**src/rtl/imem_boot_pkg.sv**
```systemverilog
// ---------------------------------------------------------------------------
// imem_boot_pkg
// Purpose : Shared types and constants for the instruction-memory boot
//           loader: FSM state encoding, bytes-per-word constant and a small
//           helper that says which states are part of an active load.
// Ports   : none (package)
// ---------------------------------------------------------------------------
package imem_boot_pkg;

  typedef enum logic [2:0] {
    IDLE   = 3'd0,
    LEN_HI = 3'd1,
    LEN_LO = 3'd2,
    DATA   = 3'd3,
    CHK    = 3'd4,
    RUN    = 3'd5,
    ERROR  = 3'd6
  } state_e;

  localparam int BYTES_PER_WORD = 4;
  localparam int BYTE_CNT_W     = $clog2(BYTES_PER_WORD);

  // States in which the loader is consuming the byte stream.
  function automatic logic is_loading(input state_e s);
    return (s == LEN_HI) || (s == LEN_LO) || (s == DATA) || (s == CHK);
  endfunction

endpackage

```
**src/rtl/imem_boot_loader_word_assembler.sv**
```systemverilog
// ---------------------------------------------------------------------------
// word_assembler
// Purpose : Packs accepted stream bytes big-endian into 32-bit words. The
//           first byte of a word lands in bits 31:24. When the last byte of
//           a word is accepted, the assembled word and a one-cycle valid
//           pulse appear on the following cycle.
// Ports   :
//   clk           system clock
//   rst_n         asynchronous active-low reset
//   i_clear       restart the byte counter (new load)
//   i_byte_accept a data byte is transferred this cycle
//   i_byte        the data byte
//   o_last_byte   the next accepted byte completes a word (combinational)
//   o_word_valid  registered one-cycle pulse, o_word holds a complete word
//   o_word        registered assembled word
// ---------------------------------------------------------------------------
module word_assembler
  import imem_boot_pkg::*;
(
  input  logic        clk,
  input  logic        rst_n,
  input  logic        i_clear,
  input  logic        i_byte_accept,
  input  logic [7:0]  i_byte,
  output logic        o_last_byte,
  output logic        o_word_valid,
  output logic [31:0] o_word
);

  localparam logic [BYTE_CNT_W-1:0] LAST_IDX = BYTE_CNT_W'(BYTES_PER_WORD - 1);
  localparam logic [BYTE_CNT_W-1:0] CNT_ONE  = BYTE_CNT_W'(1);

  logic [BYTE_CNT_W-1:0] r_cnt;
  // Only the first three bytes need holding; the fourth is taken directly.
  logic [23:0]           r_shift;
  logic                  r_word_valid;
  logic [31:0]           r_word;

  assign o_last_byte  = (r_cnt == LAST_IDX);
  assign o_word_valid = r_word_valid;
  assign o_word       = r_word;

  always_ff @(posedge clk or negedge rst_n) begin
    if (!rst_n) begin
      r_cnt        <= '0;
      r_shift      <= '0;
      r_word_valid <= 1'b0;
      r_word       <= '0;
    end else begin
      r_word_valid <= 1'b0;
      if (i_clear) begin
        r_cnt   <= '0;
        r_shift <= '0;
      end else if (i_byte_accept) begin
        r_shift <= {r_shift[15:0], i_byte};
        if (o_last_byte) begin
          r_word       <= {r_shift, i_byte};
          r_word_valid <= 1'b1;
          r_cnt        <= '0;
        end else begin
          r_cnt <= r_cnt + CNT_ONE;
        end
      end
    end
  end

endmodule

```
**src/rtl/imem_boot_loader.sv**
```systemverilog
// ---------------------------------------------------------------------------
// imem_boot_loader
// Purpose : Synthesizable instruction-memory preloader for the single-cycle
//           MIPS core. Receives LEN_HI, LEN_LO, N*4 data bytes and an XOR
//           checksum byte over a valid/ready handshake, writes the words to
//           imem from address 0 and releases the CPU reset only once the
//           checksum matches.
// Ports   :
//   clk, rst_n    clock, asynchronous active-low reset
//   start         pulse that begins/restarts a load (ignored while busy)
//   byte_valid    byte_data is valid
//   byte_data     stream byte
//   byte_ready    loader accepts a byte this cycle (decoded from state)
//   imem_we       one-cycle instruction-memory write strobe
//   imem_addr     word address of the write
//   imem_wdata    instruction word
//   cpu_rst_n     active-low reset to the core, high only in RUN
//   busy          load in progress
//   done          image loaded and checksum verified
//   error         length out of range or checksum mismatch
//   words_loaded  words written in the current or last load
// ---------------------------------------------------------------------------
module imem_boot_loader
  import imem_boot_pkg::*;
#(
  parameter int DEPTH  = 1024,
  parameter int ADDR_W = 10
) (
  input  logic              clk,
  input  logic              rst_n,
  input  logic              start,
  input  logic              byte_valid,
  input  logic [7:0]        byte_data,
  output logic              byte_ready,
  output logic              imem_we,
  output logic [ADDR_W-1:0] imem_addr,
  output logic [31:0]       imem_wdata,
  output logic              cpu_rst_n,
  output logic              busy,
  output logic              done,
  output logic              error,
  output logic [ADDR_W:0]   words_loaded
);

  localparam logic [31:0]   DEPTH_U = DEPTH;
  localparam logic [ADDR_W:0] WL_ONE = (ADDR_W+1)'(1);

  state_e            r_state;
  logic [7:0]        r_len_hi;
  logic [ADDR_W:0]   r_len;
  logic [7:0]        r_chk;
  logic [ADDR_W-1:0] r_imem_addr;
  logic [ADDR_W:0]   r_words_loaded;
  logic              r_busy;
  logic              r_done;
  logic              r_error;
  logic              r_cpu_rst_n;

  logic              w_accept;
  logic              w_clear;
  logic              w_data_accept;
  logic              w_last_byte;
  logic              w_word_valid;
  logic [31:0]       w_word;
  logic [15:0]       w_len_full;
  logic              w_last_word;

  assign byte_ready    = is_loading(r_state);
  assign w_accept      = byte_valid && byte_ready;
  assign w_data_accept = w_accept && (r_state == DATA);
  // start only has effect outside an active load
  assign w_clear       = start && !is_loading(r_state);
  assign w_len_full    = {r_len_hi, byte_data};
  assign w_last_word   = ((r_words_loaded + WL_ONE) == r_len);

  word_assembler u_word_assembler (
    .clk          (clk),
    .rst_n        (rst_n),
    .i_clear      (w_clear),
    .i_byte_accept(w_data_accept),
    .i_byte       (byte_data),
    .o_last_byte  (w_last_byte),
    .o_word_valid (w_word_valid),
    .o_word       (w_word)
  );

  // Write strobe and data come straight from the assembler's registers;
  // imem_addr is latched on the same edge that raises the strobe.
  assign imem_we      = w_word_valid;
  assign imem_wdata   = w_word;
  assign imem_addr    = r_imem_addr;
  assign cpu_rst_n    = r_cpu_rst_n;
  assign busy         = r_busy;
  assign done         = r_done;
  assign error        = r_error;
  assign words_loaded = r_words_loaded;

  always_ff @(posedge clk or negedge rst_n) begin
    if (!rst_n) begin
      r_state        <= IDLE;
      r_len_hi       <= '0;
      r_len          <= '0;
      r_chk          <= '0;
      r_imem_addr    <= '0;
      r_words_loaded <= '0;
      r_busy         <= 1'b0;
      r_done         <= 1'b0;
      r_error        <= 1'b0;
      r_cpu_rst_n    <= 1'b0;
    end else begin
      case (r_state)
        IDLE, RUN, ERROR: begin
          if (start) begin
            r_state        <= LEN_HI;
            r_words_loaded <= '0;
            r_chk          <= '0;
            r_busy         <= 1'b1;
            r_done         <= 1'b0;
            r_error        <= 1'b0;
            r_cpu_rst_n    <= 1'b0;
          end
        end
        LEN_HI: begin
          if (w_accept) begin
            r_len_hi <= byte_data;
            r_state  <= LEN_LO;
          end
        end
        LEN_LO: begin
          if (w_accept) begin
            if (w_len_full == 16'd0) begin
              r_len   <= '0;
              r_state <= CHK;
            end else if ({16'd0, w_len_full} > DEPTH_U) begin
              r_state <= ERROR;
              r_busy  <= 1'b0;
              r_error <= 1'b1;
            end else begin
              r_len   <= w_len_full[ADDR_W:0];
              r_state <= DATA;
            end
          end
        end
        DATA: begin
          if (w_accept) begin
            r_chk <= r_chk ^ byte_data;
            if (w_last_byte) begin
              // Word index of the write the assembler issues next cycle.
              r_imem_addr    <= r_words_loaded[ADDR_W-1:0];
              r_words_loaded <= r_words_loaded + WL_ONE;
              if (w_last_word) begin
                r_state <= CHK;
              end
            end
          end
        end
        CHK: begin
          if (w_accept) begin
            r_busy <= 1'b0;
            if (byte_data == r_chk) begin
              r_state     <= RUN;
              r_done      <= 1'b1;
              r_cpu_rst_n <= 1'b1;
            end else begin
              r_state <= ERROR;
              r_error <= 1'b1;
            end
          end
        end
        default: begin
          r_state <= IDLE;
          r_busy  <= 1'b0;
        end
      endcase
    end
  end

endmodule

```
**config.mk**
```make
export PLATFORM = ihp-sg13g2
export DESIGN_NAME = imem_boot_loader
export DESIGN_NICKNAME = d
export VERILOG_FILES = /design/src/rtl/imem_boot_pkg.sv /design/src/rtl/imem_boot_loader_word_assembler.sv /design/src/rtl/imem_boot_loader.sv
export SDC_FILE = /design/constraint.sdc
export NUM_CORES = 1
export LEC_CHECK = 0
export BUFFER_PORTS_ARGS = -buffer_cell sg13g2_buf_2
export CAP_MARGIN = 20
export CORE_UTILIZATION = 61
export DETAILED_ROUTE_END_ITERATION = 12
export PLACE_DENSITY = 0.86
export SLEW_MARGIN = 20
export SYNTH_ARGS = -nofsm -noshare
export SYNTH_HDL_FRONTEND = slang
export SYNTH_SLANG_ARGS = --single-unit
```
**constraint.sdc**
```tcl
create_clock -name clk -period 2.8 [get_ports clk]
set_input_delay 0.14 -clock clk [delete_from_list [all_inputs] [get_ports clk]]
set_output_delay 0.14 -clock clk [all_outputs]
set_load 0.05 [all_outputs]
```
**ihp-sg13g2_excerpts/config.mk**
```make
# Some lines of ihp-sg13g2/config.mk
# The design's config.mk overrides what is set with ?=.
export DONT_USE_CELLS += \
sg13g2_lgcp_1 \
sg13g2_sighold \
sg13g2_slgcp_1 \
sg13g2_dfrbp_2
export IO_PLACER_V ?= Metal2
export IO_PLACER_H ?= Metal3
export MIN_ROUTING_LAYER    ?= Metal2
export MAX_ROUTING_LAYER    ?= Metal5
```
**ihp-sg13g2_excerpts/tech.lef**
```lef
# Some lines of ihp-sg13g2/lef/sg13g2_tech.lef
LAYER Metal1
  TYPE ROUTING ;
  DIRECTION HORIZONTAL ;
  PITCH 0.42 ;
  WIDTH 0.16 ;
END Metal1
LAYER Metal2
  TYPE ROUTING ;
  DIRECTION VERTICAL ;
  PITCH 0.48 ;
  WIDTH 0.20 ;
END Metal2
LAYER Metal3
  TYPE ROUTING ;
  DIRECTION HORIZONTAL ;
  PITCH 0.42 ;
  WIDTH 0.20 ;
END Metal3
LAYER Metal4
  TYPE ROUTING ;
  DIRECTION VERTICAL ;
  PITCH 0.48 ;
  WIDTH 0.20 ;
END Metal4
LAYER Metal5
  TYPE ROUTING ;
  DIRECTION HORIZONTAL ;
  PITCH 0.42 ;
  WIDTH 0.20 ;
END Metal5
# Some lines of ihp-sg13g2/lef/sg13g2_stdcell.lef
SITE CoreSite
  CLASS CORE ;
  SIZE 0.48 BY 3.78 ;
END CoreSite
```
**ihp-sg13g2_excerpts/setRC.tcl**
```tcl
# Some lines of ihp-sg13g2/setRC.tcl
# kohm/um and pF/um, for estimates until the routed wires are extracted.
set_layer_rc -layer Metal2 -resistance 2.53519E-03 -capacitance 1.69121E-04
set_layer_rc -layer Metal3 -resistance 1.54329E-03 -capacitance 1.82832E-04
set_layer_rc -layer Metal4 -resistance 6.31424E-04 -capacitance 1.66454E-04
set_layer_rc -layer Metal5 -resistance 6.84051E-04 -capacitance 8.57431E-05
set_wire_rc -signal -resistance 2.07259E-03 -capacitance 1.73072E-04
set_wire_rc -clock -resistance 2.48603E-03 -capacitance 1.44812E-04
```
**ihp-sg13g2_excerpts/cells.lib**
```liberty
/* Parts of the Liberty data used for synthesis and timing (excerpt, values as in the source).
   Cells: for some kinds of gate, the type with the most instances after synthesis (run 1). It also
   covers part of the worst setup path after layout (run 1). Some of that path's arcs have their
   delay table, with only the index points near the path's slews and loads. Of an arc's conditions,
   only those that set its delay on the path are kept. The other tables are samples, cut to their
   first index points. Everything else is left out. */
/* ihp-sg13g2/lib/sg13g2_stdcell_typ_1p20V_25C.lib */
library (sg13g2_stdcell_typ_1p20V_25C) {
  delay_model : table_lookup;
  capacitive_load_unit (1,pf);
  leakage_power_unit : "1pW";
  time_unit : "1ns";
  voltage_unit : "1V";
  nom_temperature : 25;
  nom_voltage : 1.2;
  operating_conditions (sg13g2_stdcell_typ_1p20V_25C) {
    process : 1;
    temperature : 25;
    voltage : 1.2;
  }
  lu_table_template (TIMING_DELAY_7x7ds1) {
    variable_1 : input_net_transition;
    variable_2 : total_output_net_capacitance;
  }
  power_lut_template (passive_POWER_7x1ds1) {
    variable_1 : input_transition_time;
  }
  cell (sg13g2_buf_1) {
    area : 7.2576;
    pin (X) {
      direction : "output";
      function : "A";
      timing () {
        related_pin : "A";
        timing_sense : positive_unate;
        timing_type : combinational;
        cell_rise (TIMING_DELAY_7x7ds1) {
          index_1 ("0.0186, 0.0966, 0.174, 0.3294, 0.6408");
          index_2 ("0.001, 0.0234, 0.039, 0.0648");
          values ( \
            "0.0497009, 0.115315, 0.158891, 0.230819", \
            "0.0829743, 0.149228, 0.192875, 0.26469", \
            "0.103788, 0.170779, 0.214343, 0.286279", \
            "0.132908, 0.202704, 0.246186, 0.317797", \
            "0.172056, 0.249008, 0.292117, 0.363637" \
          );
        }
      }
    }
    pin (A) {
      direction : "input";
      capacitance : 0.00226339;
      rise_capacitance : 0.00229273;
      fall_capacitance : 0.00223405;
    }
  }
  cell (sg13g2_dfrbpq_1) {
    area : 48.9888;
    cell_leakage_power : 510.516;
    pin (Q) {
      direction : "output";
      function : "IQ";
      timing () {
        related_pin : "CLK";
        timing_sense : non_unate;
        timing_type : rising_edge;
        cell_rise (TIMING_DELAY_7x7ds1) {
          index_1 ("0.0186, 0.0966");
          index_2 ("0.001, 0.0234, 0.039");
          values ( \
            "0.156312, 0.221556, 0.264872", \
            "0.193883, 0.259702, 0.303134" \
          );
        }
      }
    }
    pin (CLK) {
      direction : "input";
      capacitance : 0.00276968;
      rise_capacitance : 0.00296935;
      fall_capacitance : 0.00253673;
      internal_power () {
        rise_power (passive_POWER_7x1ds1) {
          index_1 ("0.0186, 0.0966, 0.174");
          values ( \
            "0.0110468, 0.0106605, 0.0106869" \
          );
        }
      }
    }
    pin (D) {
      direction : "input";
      capacitance : 0.00141962;
      rise_capacitance : 0.00140953;
      fall_capacitance : 0.00142972;
    }
    pin (RESET_B) {
      direction : "input";
      capacitance : 0.00508666;
      rise_capacitance : 0.00509659;
      fall_capacitance : 0.00507838;
    }
    ff (IQ,IQN) {
      clear : "RESET_B'";
      clocked_on : "CLK";
      next_state : "D";
    }
  }
  cell (sg13g2_inv_1) {
    area : 5.4432;
    cell_leakage_power : 63.0032;
    pin (Y) {
      direction : "output";
      function : "!(A)";
    }
    pin (A) {
      direction : "input";
      capacitance : 0.00286745;
      rise_capacitance : 0.0029192;
      fall_capacitance : 0.00281571;
    }
  }
  cell (sg13g2_mux2_1) {
    area : 18.144;
    cell_leakage_power : 246.339;
    pin (X) {
      direction : "output";
      function : "(!S*A0)+(S*A1)";
      timing () {
        related_pin : "S";
        timing_sense : negative_unate;
        timing_type : combinational;
        when : "(A0 * !A1)";
        cell_fall (TIMING_DELAY_7x7ds1) {
          index_1 ("0.0966, 0.174, 0.3294");
          index_2 ("0.001, 0.0234");
          values ( \
            "0.171992, 0.237997", \
            "0.193266, 0.259153", \
            "0.223782, 0.289763" \
          );
        }
      }
    }
    pin (A0) {
      direction : "input";
      capacitance : 0.00278055;
      rise_capacitance : 0.00282301;
      fall_capacitance : 0.00273808;
    }
    pin (A1) {
      direction : "input";
      capacitance : 0.00288461;
      rise_capacitance : 0.0029269;
      fall_capacitance : 0.00284232;
    }
    pin (S) {
      direction : "input";
      capacitance : 0.00505031;
      rise_capacitance : 0.00509659;
      fall_capacitance : 0.00500403;
    }
  }
  cell (sg13g2_nand2_1) {
    area : 7.2576;
    pin (Y) {
      direction : "output";
      function : "!(A*B)";
      timing () {
        related_pin : "B";
        timing_sense : negative_unate;
        timing_type : combinational;
        cell_fall (TIMING_DELAY_7x7ds1) {
          index_1 ("0.0966, 0.174, 0.3294, 0.6408");
          index_2 ("0.001, 0.0234, 0.039");
          values ( \
            "0.0596944, 0.16506, 0.229528", \
            "0.0739712, 0.196359, 0.264002", \
            "0.0923331, 0.247586, 0.323694", \
            "0.116725, 0.327295, 0.421046" \
          );
        }
      }
    }
    pin (A) {
      direction : "input";
      capacitance : 0.00288593;
      rise_capacitance : 0.00292764;
      fall_capacitance : 0.00284422;
    }
    pin (B) {
      direction : "input";
      capacitance : 0.00297812;
      rise_capacitance : 0.00309603;
      fall_capacitance : 0.0028602;
    }
  }
  cell (sg13g2_nor2_1) {
    area : 7.2576;
    pin (Y) {
      direction : "output";
      function : "!(A+B)";
      timing () {
        related_pin : "A";
        timing_sense : negative_unate;
        timing_type : combinational;
        cell_rise (TIMING_DELAY_7x7ds1) {
          index_1 ("0.0186, 0.0966, 0.174");
          index_2 ("0.039, 0.0648");
          values ( \
            "0.262696, 0.410879", \
            "0.294121, 0.442904", \
            "0.322426, 0.471306" \
          );
        }
      }
      timing () {
        related_pin : "B";
        timing_sense : negative_unate;
        timing_type : combinational;
        cell_rise (TIMING_DELAY_7x7ds1) {
          index_1 ("0.0966, 0.174");
          index_2 ("0.001, 0.0234, 0.039");
          values ( \
            "0.0583183, 0.203188, 0.293381", \
            "0.0706742, 0.236449, 0.327929" \
          );
        }
      }
    }
    pin (A) {
      direction : "input";
      capacitance : 0.00304068;
      rise_capacitance : 0.00301218;
      fall_capacitance : 0.00306918;
    }
    pin (B) {
      direction : "input";
      capacitance : 0.00291906;
      rise_capacitance : 0.00299277;
      fall_capacitance : 0.00284534;
    }
  }
  cell (sg13g2_o21ai_1) {
    area : 9.072;
    cell_leakage_power : 126.64;
    pin (Y) {
      direction : "output";
      function : "!((A1+A2)*B1)";
    }
    pin (A1) {
      direction : "input";
      capacitance : 0.00337155;
      rise_capacitance : 0.00346418;
      fall_capacitance : 0.00327892;
    }
    pin (A2) {
      direction : "input";
      capacitance : 0.0033406;
      rise_capacitance : 0.00352754;
      fall_capacitance : 0.00315366;
    }
    pin (B1) {
      direction : "input";
      capacitance : 0.00320963;
      rise_capacitance : 0.00329962;
      fall_capacitance : 0.00311964;
    }
  }
}
```
=== Yosys cells after proc, flatten, opt, wreduce, memory -nomap -nowiden ===
Cells that the tools add are included.
Widths: inputs -> output; s select.

* Bits in registers: 113
* Input bits: 12
* Output and inout port bits: 59
* Logic and storage cells: 109

* Add/subtract/negate cells: 2
* Order comparisons: 1
* Eq/ne operators: 21
* Multiplexer cells: 44
* Bitwise gates (word level): 3
* Reduce and logical (&&, ||, !) cells: 25

{| class="wikitable"
|+ Operator list
! kind !! number
|-
| $mux 11 || 5
|-
| $mux 24 || 2
|-
| $mux 3 || 9
|-
| $pmux 11 s2 || 1
|-
| $ne 2x2->1 const B || 9
|-
| $gt 16x11->1 const B || 1
|-
| $logic_not 16->1 || 1
|-
| $mux 1 || 16
|-
| $mux 8 || 2
|-
| $pmux 8 s2 || 1
|-
| $pmux 3 s5 || 1
|-
| $reduce_and 7->1 || 2
|-
| $reduce_and 3->1 || 4
|-
| $add 11x1->11 const B || 1
|-
| $eq 11x11->1 || 1
|-
| $eq 3x3->1 const B || 3
|-
| $eq 8x8->1 || 1
|-
| $mux 2 || 4
|-
| $reduce_and 4->1 || 2
|-
| $xor 8x8->8 || 1
|-
| $eq 3x2->1 const B || 2
|-
| $ne 2x1->1 const B || 3
|-
| $reduce_and 6->1 || 1
|-
| $reduce_bool 2->1 || 3
|-
| other kinds (15) || 20
|}

=== Logic depth before layout (Yosys ltp) ===
Gate-level depths: netlist (run 1).

* Word-level depth: 8
* Gate-level depth with buffers: 12
* Gate-level depth less buffers: 7

=== Hierarchy ===
Synthesis (run 1) repeated with hierarchy kept, for this count alone.

* Cell total of the unflattened synthesis: 514
* Area total of the unflattened synthesis: 10,048.0 um^2

{| class="wikitable"
|+ By module, submodules not included
! module !! instances !! cells each !! area each (um^2) !! seq. area each (um^2)
|-
| imem_boot_loader || 1 || 330 || 5,640.8 || 2,645.4
|-
| word_assembler || 1 || 184 || 4,407.2 || 2,890.3
|}

=== Worst setup path before layout (run 1) ===
Ideal clock, no wire load.

* Path kind: flip-flop to flip-flop
* From: register r_words_loaded[3] (netlist: words_loaded[3])
* To: register r_state[2]
* Setup time: 127 ps
* Arrival: 1,454 ps
* Data required time: 2,673 ps
* Setup slack: 1,219 ps
* Stages on the path, launching flop included: 11
* Buffers on the path: 3
* Period minus slack after synthesis: 1,581 ps
* Path through: dfrbpq_1 -> buf_2 -> and4_1 -> buf_1 -> and3_1 -> buf_2 -> mux4_1 -> a22oi_1 -> or4_1 -> and2_1 -> o21ai_1

* Longest elaborated chain between the ends: 4

{| class="wikitable"
|+ RTL lines
! what !! RTL line !! source
|-
| from (decl) || imem_boot_loader.sv:53 || <nowiki>logic [ADDR_W:0] r_words_loaded;</nowiki>
|-
| from (signal assigned) || imem_boot_loader.sv:150 || <nowiki>r_words_loaded <= r_words_loaded + WL_ONE;</nowiki>
|-
| $add 11x1->11 || imem_boot_loader.sv:74 || <nowiki>assign w_last_word = ((r_words_loaded + WL_ONE) == r_len);</nowiki>
|-
| $eq 11x11->1 || imem_boot_loader.sv:74 ||
|-
| $ne 2x2->1 (no line) || -- ||
|-
| $reduce_and 7->1 (no line) || -- ||
|-
| to (signal assigned) || imem_boot_loader.sv:100 || <nowiki>r_state <= IDLE;</nowiki>
|-
| to (signal assigned) || imem_boot_loader.sv:114 || <nowiki>r_state <= LEN_HI;</nowiki>
|-
| to (signal assigned) || imem_boot_loader.sv:126 || <nowiki>r_state <= LEN_LO;</nowiki>
|-
| to (decl) || imem_boot_loader.sv:48 || <nowiki>state_e r_state;</nowiki>
|}

Every way passes these cells.
A chain may end at the register's enable or synchronous reset.

=== Final worst setup path (run 1) ===
* From: register r_state[1]
* To: register u_word_assembler.r_word[18] (netlist: u_word_assembler.o_word[18])

* Longest elaborated chain between the ends: 8
* Elaborated cells between the ends (all ways): 13
* Those cells by class: eq/ne: 4; bitwise: 1; reduce/logical: 8

{| class="wikitable"
|+ RTL lines
! what !! RTL line !! source
|-
| $eq 3x1->1 / $eq 3x2->1 (equally long branches) || imem_boot_pkg.sv:25 || <nowiki>return (s == LEN_HI) || (s == LEN_LO) || (s == DATA) || (s == CHK);</nowiki>
|-
| $logic_or 1x1->1 (3 in series) || imem_boot_pkg.sv:25 ||
|-
| $logic_not 1->1 || imem_boot_loader.sv:72 || <nowiki>assign w_clear = start && !is_loading(r_state);</nowiki>
|-
| $logic_and 1x1->1 || imem_boot_loader.sv:72 ||
|-
| $not 1->1 (no line) || -- ||
|-
| $reduce_and 3->1 (no line) (*) || -- ||
|-
| to (signal assigned) || imem_boot_loader_word_assembler.sv:57 || <nowiki>r_word <= {r_shift, i_byte};</nowiki>
|-
| to (decl) || imem_boot_loader_word_assembler.sv:37 || <nowiki>logic [31:0] r_word;</nowiki>
|}

Mark *: on every way between the ends. The rest lies on a longest branch, timed or not.

=== Cells and area after synthesis (run 1), for the excerpt's cell types ===
{| class="wikitable"
|+ Cells by type
! library cell !! number !! total area (um^2)
|-
| dfrbpq_1 || 113 || 5,535.7
|-
| mux2_1 || 63 || 1,143.1
|-
| o21ai_1 || 48 || 435.5
|-
| inv_1 || 34 || 185.1
|-
| nor2_1 || 31 || 225.0
|-
| nand2_1 || 22 || 159.7
|-
| buf_1 || 17 || 123.4
|-
| types not in the excerpt (25) || 163 || 1,800.6
|-
| all cells || 491 || 9,608.0
|}

=== Cell delays on the worst setup path of the routed design (run 1) ===
Extracted parasitics: loads include the wires, and delays are computed at the effective capacitance, not at the whole load.

* Path kind: flip-flop to flip-flop
* Clock arrival at the launching flip-flop: 0.4228 ns

{| class="wikitable"
|+ Arcs
! library cell !! arc !! transitions !! input wire delay (ns) !! input transition (ns) !! fanout !! load (pF) !! arc delay (ns) !! arrival at the output (ns)
|-
| dfrbpq_1 || CLK to Q || rise to rise || 0.0000 || 0.0373 || 2 || 0.0080 || 0.1858 || 0.6086
|-
| buf_1 || A to X || rise to rise || 0.0000 || 0.0426 || 8 || 0.0328 || 0.1520 || 0.7606
|-
| nand2_1 || B to Y || rise to fall || 0.0002 || 0.1394 || 4 || 0.0183 || 0.1561 || 0.9169
|-
| nor2_1 || B to Y || fall to rise || 0.0001 || 0.1256 || 4 || 0.0185 || 0.1820 || 1.0990
|-
| nand2_1 || B to Y || rise to fall || 0.0001 || 0.1776 || 3 || 0.0123 || 0.1363 || 1.2354
|-
| nor2_1 || A to Y || fall to rise || 0.0001 || 0.0969 || 6 || 0.0392 || 0.2949 || 1.5305
|-
| buf_1 || A to X || rise to rise || 0.0008 || 0.3319 || 6 || 0.0447 || 0.2622 || 1.7934
|-
| buf_1 || A to X || rise to rise || 0.0003 || 0.1879 || 8 || 0.0563 || 0.2648 || 2.0586
|-
| mux2_1 || S to X || rise to fall || 0.0011 || 0.2340 || 1 || 0.0083 || 0.2266 || 2.2863
|}

* Arrival: 2.2864 ns
* Data required time: 3.0998 ns
* Setup slack: 0.8134 ns

==> results of run 1 <==
how the worst max path moves through the flow:
stage	end	cells past startpoint	start	slack (ps)
2_1_floorplan	r_state[2]	10	words_loaded[3]	1220
3_3_place_gp	words_loaded[2]	8	r_state[2]	960
3_5_place_dp	words_loaded[2]	8	r_state[2]	940
4_1_cts	words_loaded[2]	8	r_state[2]	870
5_1_grt	u_word_assembler.o_word[18]	8	r_state[1]	670
6_report	u_word_assembler.o_word[18]	8	r_state[1]	810
logic make-up (layout without fill, tap and decap cells):
kind of cell	Yosys count	after routing	share of synthesized area, %
AND/OR/NAND/NOR	133	133	12.37
flip-flops	113	113	57.62
AO/OA/AOI/OAI	93	93	9.450
buffers and inverters	77	224	6.610
multiplexers	64	64	12.29
XOR/XNOR	11	11	1.662
layout by cell type, fill, tap and decap left out, types with 4 or more instances in the layout:
master           n
a21oi_1         13
a22oi_1         29
and2_1           5
buf_1           45
buf_2           70
buf_4           33
buf_8           16
dfrbpq_1       113
dlygate4sd3_1   11
inv_1           49
mux2_1          63
nand2_1         22
nand2b_1        25
nand3_1          8
nand4_1          7
nor2_1          31
nor2b_1          8
nor3_1           7
nor4_1           4
o21ai_1         48
xnor2_1          6
xor2_1           5
layer usage:
| metal | share of wire, % | GRT usage (%) | wire, um |
|---|---|---|---|
| Metal4 | 7.1 | 1.265 | 1374 |
| Metal3 | 40 | 14.33 | 7780 |
| Metal5 | 0.22 | 0 | 42 |
| Metal2 | 52 | 26.80 | 10110 |
where the power goes:
part	internal (uW)	switching (uW)	total, uW
combinational	377	715	1090
clock	863	540	1400
sequential	2630	158	2790
stage by stage:
step	hold WS, ps	power (uW)	worst slack (ps)	utilization [%]
after floorplan	212.3	3521	1219	-
after global placement	278.6	3823	962.3	67.04
after detailed placement	290.0	3859	939.4	67.04
after CTS	243.1	5268	870.7	74.45
after global routing	243.3	5467	670.1	74.45
final	258.9	5280	813.4	74.45
cell type report:
| class | instances | area [um^2] |
|---|---|---|
| Clock inverter | 15 | 81.65 |
| Multi-Input combinational cell | 301 | 3438 |
| Fill cell | 570 | 3857 |
| Inverter | 34 | 185.1 |
| Clock buffer | 49 | 856.4 |
| Timing Repair Buffer | 126 | 1141 |
| Sequential cell | 113 | 5536 |
tightest hold or removal path, delay by kind of cell:
| kind | cells | cell delay, ps |
|---|---|---|
| AOI/OAI and AO/OA | 1 | 70 |
| buffers and inverters | 2 | 450 |
registers in the layout, summed over array words and instances, names as in the netlist:
name	cells
error	1
cpu_rst_n	1
u_word_assembler.o_word_valid	1
u_word_assembler.r_shift	24
busy	1
u_word_assembler.r_cnt	2
r_state	3
r_len	11
r_len_hi	8
r_chk	8
words_loaded	11
imem_addr	10
u_word_assembler.o_word	32
repair_timing:
item	in CTS	in global routing
hold buffers	11	0
resized for setup	0	0
endpoints found under the hold margin	38	0
==> results_dict.tcl, run 1 <==
set metrics [dict create \
    diodes 0 \
    power.leakage_uw 0.3323 \
    area_delta_synth_final_pct 16.96 \
    wl_per_cell_um 30.26 \
    synth_top_cell_by_area "dfrbpq_1" \
    min_path_type "in2reg" \
    yosys-top-cells-count "dfrbpq_1, mux2_1, o21ai_1" \
    drc 0 \
    critPathMaxStageDelay_ps 290 \
    slew_viol_final 0 \
    cts_buffers 49 \
    whs_endpoint "u_word_assembler.r_cnt[1]" \
    ir_worst_vdd_mv 12.43 \
    vias_per_cell 6.638 \
    end_kind "register" \
    placed_area_um2 10120 \
    synthTopCellsByArea "dfrbpq_1, mux2_1, o21ai_1" \
    arrival_ps 2290 \
    cts_max_level 5 \
    track_usage_pct 10.19 \
    synth-seq-cells 113 \
    taps 0 \
    drv_fanout 1 \
    synth_area_um2 9609 \
    crit_slowest_cell "nor2_1" \
    rows 32 \
    synth_flop_cell "dfrbpq_1" \
    drtPass1Iterations 4 \
    syn_avg_cell_area_um2 19.57 \
    cts-root-buf "buf_4" \
    finalCritPeriodShare_pct 70.95 \
    violations "max-fanout violations" \
    ant_nets 0 \
    clk_latency_ps 430 \
    synth.most_common_cell "dfrbpq_1" \
    fin_cells 638 \
    ios 71 \
    die-width_um 160.5 \
    ys_warn_count 1 \
    routabilityCongestion 0.5042 \
    r2r_end "u_word_assembler.o_word[18]" \
    powerDensity_nw_per_um2 469.8 \
    cp.buffers_inverters 3 \
    start_kind "register" \
    die-area_um2 25760 \
    stdcell_area_um2 11240 \
    antenna_found_initial 0 \
    drive_above_1_share_pct 19.12 \
    post-dp-hpwl_um 12700 \
    reg2regPathDepth 8 \
    grt_max_degree 17 \
    clkTransAtPathRegs_ps 40 \
    io_buffers 70 \
    path_delay_family "simple AND/OR/NAND/NOR gates" \
    r2r_start "r_state[1]" \
    worstPathMaxFanout 8 \
    whs_path_depth 3 \
    min-delay-start "start" \
    cts_tree "done" \
    finClkSkew_ps 12.87 \
    yosysUniqueCellTypes 32 \
    postCtsSetupBuffers 0 \
    cpMostUsedCell "buf_1" \
    relSlewSlack_pct 82.28 \
    cap_violations 0 \
    clockBufferDepth 3 \
    worstMarginPinSlew_ps 444.3 \
    fin_crit_ps 1987 \
    via_count 4235 \
    hold_violations 0 \
    critPathRequiredTime_ps 3100 \
    rsz0062_at_grt "no" \
    nNetsFinal 637 \
    synth_top_area_share_pct 57.62 \
    timing_worst_setup_path_type "reg2reg" \
    path_cells "buf_1, nand2_1, nor2_1, nand2_1, nor2_1, buf_1, buf_1, mux2_1" \
    grt_pass1_vias 4185 \
    core-area_um2 15100 \
    rrSetupSlack_ps 810 \
    dpl.cell_count 563 \
    start_util_pct 63.65 \
    yosysSeqAreaShare_pct 57.62 \
    grt.overflow.total 0 \
    cts_sinks 113 \
    syn_nets 503 \
    max_freq_mhz 503.4 \
    syn_inst 491 \
    initialDrtViolationCount 328 \
    grt_first_pass_wirelength_um 30030 \
    tns_ps 0 \
    routed_wl_um 19300 \
    die_h_um 160.5 \
    setup_viol_count_final 0 \
    status "complete, but fails checks" \
]
No activity file was read; power rests on OpenSTA's default activity.
==> run 2: changes to the inputs <==
Settings changed: CORE_UTILIZATION 61 to 57, PLACE_DENSITY 0.86 to 0.81.
Clock period 2.8 ns to 1.9 ns, I/O delays scaled along.
==> run 2 against run 1 <==
- the flow still finishes with violations (max-fanout violations)
- final cell count up 0.63%
- sequential share of layout area down 0.25 points
- count of clock-buffer cells in the layout unchanged
- critical path depth up 1
- die area up 5.5%
- power up 46%
- combinational power up 45%
- clock power up 45%
- clock skew down 1.7 ps
- core utilization down 4.3 points
- first-iteration DRC count down 1.8%
- via count down 3.2%
==> results_dict.tcl, run 2 (synthesized netlist as in run 1, its figures left out) <==
set metrics [dict create \
    wl_metal4_um 507 \
    ios 71 \
    start_util_pct 59.66 \
    routed_wl_um 17970 \
    track_usage_pct 9.226 \
    pwr-share-seq_pct 53.0 \
    post-dp-hpwl_um 12750 \
    min-delay-start "start" \
    status "complete, but fails checks" \
    end_kind "register" \
    max_freq_mhz 606.7 \
    grt.metal3_usage_pct 14.16 \
    r2r_start "r_len_hi[1]" \
    critPathRequiredTime_ps 2210 \
    drive_above_1_share_pct 19.78 \
    critPathMaxStageDelay_ps 360 \
    cts_buffers 49 \
    die-width_um 164.8 \
    whs_ps 223.5 \
    cts_sinks 113 \
    hold_violations 0 \
    io_buffers 70 \
    reg2regPathDepth 7 \
    dpl.cell_count 567 \
    initialDrtViolationCount 322 \
    grt_pass1_vias 4217 \
    die_h_um 164.8 \
    finClkSkew_ps 11.13 \
    ant_nets 0 \
    die-area_um2 27170 \
    fin_cells 642 \
    placed_area_um2 10180 \
    drv_fanout 1 \
    largest_reg_flops 32 \
    routabilityCongestion 0.5004 \
    diodes 0 \
    via_count 4101 \
    cts_tree "done" \
    whs_endpoint "u_word_assembler.r_cnt[1]" \
    start_kind "input port" \
    power.switching_uw 1991 \
    grt.busiest_layer "Metal2" \
    cts-resized-gates 0 \
    pwr-share-comb_pct 20.6 \
    tns_ps 0 \
    worstPathMaxFanout 8 \
    stdcell_area_um2 11300 \
    cp.buffers_inverters 3 \
    rrSetupSlack_ps 280 \
    nNetsFinal 641 \
    drc 0 \
    worstMarginPinSlew_ps 446.7 \
    crit_slowest_cell "dlygate4sd3_1" \
    wl_per_cell_um 27.99 \
    grt_max_degree 17 \
    metal2_length_um 9654 \
    post-route-util_pct 70.14 \
    rows 33 \
    r2r_end "r_len[8]" \
    clockBufferDepth 3 \
    path_delay_family "simple AND/OR/NAND/NOR gates" \
    taps 0 \
    cap_violations 0 \
    relSlewSlack_pct 82.19 \
    cts_max_level 5 \
    timing_worst_setup_path_type "in2reg" \
    rsz0062_at_grt "no" \
    power.leakage_uw 0.3837 \
    grt_util_metal4_pct 0.1010 \
    ir_worst_vdd_mv 9.794 \
    switching_share_pct 25.85 \
    clkTransAtPathRegs_ps 40 \
    fin_crit_ps 1648 \
    final_common_cell "dfrbpq_1" \
    violations "max-fanout violations" \
    powerDensity_nw_per_um2 681.7 \
    drtPass1Iterations 4 \
    postCtsSetupBuffers 0 \
    p_clk_share_pct 26.4 \
    p_int_uw 5710 \
    vias_per_cell 6.388 \
    wl_metal3_um 7808 \
    area_delta_synth_final_pct 17.56 \
    grt_first_pass_wirelength_um 28520 \
    finalCritPeriodShare_pct 86.75 \
    setup_viol_count_final 0 \
    grtUsagemetal2_pct 23.66 \
    slew_viol_final 0 \
    core-area_um2 16110 \
    whs_path_depth 3 \
    cts-root-buf "buf_4" \
    arrival_ps 1950 \
    layout_common_cells "dfrbpq_1, buf_2, mux2_1, inv_1, o21ai_1" \
    antenna_found_initial 0 \
    clk_latency_ps 430 \
    min_path_type "in2reg" \
    path_cells "dlygate4sd3_1, buf_2, nor4_1, nand3_1, nand2_1, nand3_1, nor3_2, buf_2, mux2_1" \
    grt.overflow.total 0 \
]
[run 2: cell type report]
| type | count | area, um^2 |
|---|---|---|
| fillers | 707 | 4810 |
| clock inverters | 15 | 81.65 |
| inverters | 34 | 185.1 |
| multi-input cells | 301 | 3438 |
| clock buffers | 49 | 856.4 |
| repair buffers | 130 | 1199 |
| flip-flops and latches | 113 | 5536 |
[run 2: routing by layer]
layer	up-vias	share of wire (%)
Metal5	-	0
Metal4	0	2.8
Metal3	112	43
Metal2	1922	54
Metal1	2067	-
[run 2: worst reg2reg max path: cells and delay by family, from the launching register on]
kind	cells	stage delay, ps
buffers and inverters	1	210
flip-flops	1	200
AND/OR/NAND/NOR	5	910
multiplexers	1	190
[run 2: worst max-delay path by stage]
| stage | from | end | slack, ps | cells past startpoint |
|---|---|---|---|---|
| after floorplan | words_loaded[3] | r_state[2] | 320 | 10 |
| after global placement | byte_data[0] | r_len[10] | 360 | 8 |
| after detailed placement | byte_data[0] | r_len[7] | 260 | 8 |
| after CTS | byte_data[0] | r_len[8] | 310 | 9 |
| after global routing | r_state[0] | words_loaded[9] | 180 | 8 |
| final | byte_data[0] | r_len[8] | 250 | 9 |
[run 2: what timing repair did]
item	CTS	global route
hold buffers	11	0
endpoints found under the hold margin	46	0
setup endpoints to repair	0	0
[run 2: power groups by stage]
| stage | logic, uW | registers [uW] | clock network (uW) |
|---|---|---|---|
| after CTS | 1600 | 4090 | 2040 |
| after global placement | 1560 | 4100 | 0 |
| after detailed placement | 1580 | 4120 | 0 |
| final | 1580 | 4080 | 2030 |
| after global routing | 1670 | 4130 | 2190 |
| after floorplan | 511 | 4680 | 0 |
[run 2: through the flow]
step	power (uW)	setup WS, ps
3_3_place_gp	5655	361.9
5_1_grt	7992	175.0
2_1_floorplan	5188	318.8
3_5_place_dp	5694	265.0
6_report	7701	251.8
4_1_cts	7727	310.3
==> run 3: changes to the inputs <==
Settings changed: CORE_MARGIN from default to 20.
Clock period 1.9 ns to 1.81 ns, I/O delays scaled along.
==> run 3 against run 2 <==
- final area grew 0.14%
- sequential share of layout area decreased by 0.071 points
- combinational power rose by 6%
- sequential power rose by 5.1%
- sequential cell count stayed put
- global-route usage shrank 0.58 points
- register-to-register slack got worse by 120 ps
- critical path depth did not move
- clock power rose by 5%
- core utilization shrank 0.16 points
- setup slack lost 87 ps
- clock skew hardly changed
- the run still ends with max-fanout violations unresolved
==> results_dict.tcl, run 3 (synthesized netlist as in run 1, its figures left out) <==
set metrics [dict create \
    drc 0 \
    final_common_cell "dfrbpq_1" \
    initialDrtViolationCount 246 \
    setup_viol_count_final 0 \
    cpMostUsedCell "buf_1" \
    r2r_start "r_state[1]" \
    wl_per_cell_um 28.35 \
    timing_worst_setup_path_type "reg2reg" \
    grt_first_pass_wirelength_um 28220 \
    cts_tree "done" \
    routabilityCongestion 0.5100 \
    area_delta_synth_final_pct 17.73 \
    post-dp-hpwl_um 12560 \
    ios 71 \
    grt_util_metal4_pct 0.06381 \
    powerDensity_nw_per_um2 716.9 \
    ant_nets 0 \
    start_util_pct 59.44 \
    cp.buffers_inverters 2 \
    nNetsFinal 646 \
    max_freq_mhz 607.6 \
    via_count 4086 \
    die-area_um2 28850 \
    taps 0 \
    fin_crit_ps 1646 \
    path_delay_family "simple AND/OR/NAND/NOR gates" \
    reg2regPathDepth 9 \
    crit_slowest_cell "nand3b_1" \
    cp_num_cells 9 \
    power.leakage_uw 0.3923 \
    drtPass1Iterations 4 \
    worstMarginPinSlew_ps 266.0 \
    antenna_found_initial 0 \
    tns_ps 0 \
    drive_above_1_share_pct 19.17 \
    startpoint "r_state[1]" \
    grtUsagemetal2_pct 22.40 \
    end_kind "register" \
    die_h_um 169.8 \
    grt.metal3_usage_pct 13.24 \
    diodes 0 \
    io_buffers 70 \
    violations "max-fanout violations" \
    track_usage_pct 8.648 \
    grt.overflow.total 0 \
    clkTransAtPathRegs_ps 40 \
    min_path_type "in2async" \
    finClkSkew_ps 11.22 \
    drv_fanout 1 \
    start_kind "register" \
    place_ws_ps 219.0 \
    rows 33 \
    dpl.cell_count 573 \
    grt.busiest_layer "Metal2" \
    status "complete, but fails checks" \
    cts_max_level 5 \
    largest_reg_flops 32 \
    fin_cells 647 \
    setup_ws_ps 164.3 \
    clockBufferDepth 3 \
    ir_worst_vdd_mv 5.213 \
    cts_sinks 113 \
    worstPathMaxFanout 8 \
    vias_per_cell 6.315 \
    finalCritPeriodShare_pct 90.92 \
    cts-root-buf "buf_4" \
    routed_wl_um 18340 \
    critPathMaxStageDelay_ps 230 \
    arrival_ps 1930 \
    hold_violations 0 \
    cap_violations 0 \
    core-area_um2 16170 \
    rsz0062_at_grt "no" \
    slew_viol_final 0 \
    n_fill_cell 677 \
    grt_pass1_vias 4135 \
    cts_buffers 49 \
    grt_max_degree 17 \
    path_cells "buf_1, nand3b_1, nor2_1, a21oi_1, or3_1, nor2_2, buf_1, nand3_1, o21ai_1" \
    layout_common_cells "dfrbpq_1, buf_2, mux2_1, buf_1, inv_1" \
    clk_latency_ps 430 \
    critPathRequiredTime_ps 2090 \
    relSlewSlack_pct 89.39 \
    die-width_um 169.8 \
]
==> run 3: cell count changes in the layout (fill, tap and decap cells not counted), sizes merged <==
cell / delta
dlygate4sd3: -1
buf: +6
==> run 3: timing repair <==
action                                 in CTS  in global routing
hold buffers                               10                  0
resized for setup                           0                  0
endpoints found under the hold margin      45                  0
setup buffers                               0                  0
==> run 3: final timing paths <==
kind / endpoint / slack, ps
max reg2reg: words_loaded[2] / 160
max: words_loaded[2] / 160
max in group asynchronous: words_loaded[10] / 1320
min reg2reg: error / 290
min: u_word_assembler.o_word[5] / 50
min in group clk: u_word_assembler.r_cnt[1] / 210
==> run 3: cell type report <==
class	count	area, um^2	area share (%)
Clock inverter	15	81.65	0.7217
Clock buffer	49	856.4	7.570
Multi-Input combinational cell	301	3438	30.39
Timing Repair Buffer	135	1216	10.75
Inverter	34	185.1	1.636
Sequential cell	113	5536	48.93
==> run 3: stage by stage <==
| stage | hold slack, ps | area [um^2] | power, uW | utilization, % |
|---|---|---|---|---|
| 4_1_cts | 39.76 | 11310 | 8107 | 69.98 |
| 6_report | 53.54 | 11310 | 8110 | 69.98 |
| 3_3_place_gp | 274.4 | 10210 | 5929 | 63.17 |
| 2_1_floorplan | 162.8 | 9609 | 5446 | - |
| 5_1_grt | 58.72 | 11310 | 8396 | 69.98 |
| 3_5_place_dp | 271.6 | 10210 | 5977 | 63.17 |
==> run 3: metal layers <==
layer / wire [um] / share of wire, %
Metal5: 0 / 0
Metal2: 9687 / 53
Metal3: 7866 / 43
Metal4: 787 / 4.3
==> run 3: power breakdown <==
part | internal, uW | total [uW] | switching [uW]
clock network | 1330 | 2140 | 806
registers | 4060 | 4290 | 226
logic | 592 | 1680 | 1090
total | 5990 | 8110 | 2120
==> run 3: worst register-to-register path, stage by stage (launching register included) <==
cell and delay, ps:
dfrbpq_1 190, buf_1 150, nand3b_1 230, nor2_1 170, a21oi_1 80, or3_1 180
nor2_2 100, buf_1 180, nand3_1 120, o21ai_1 110
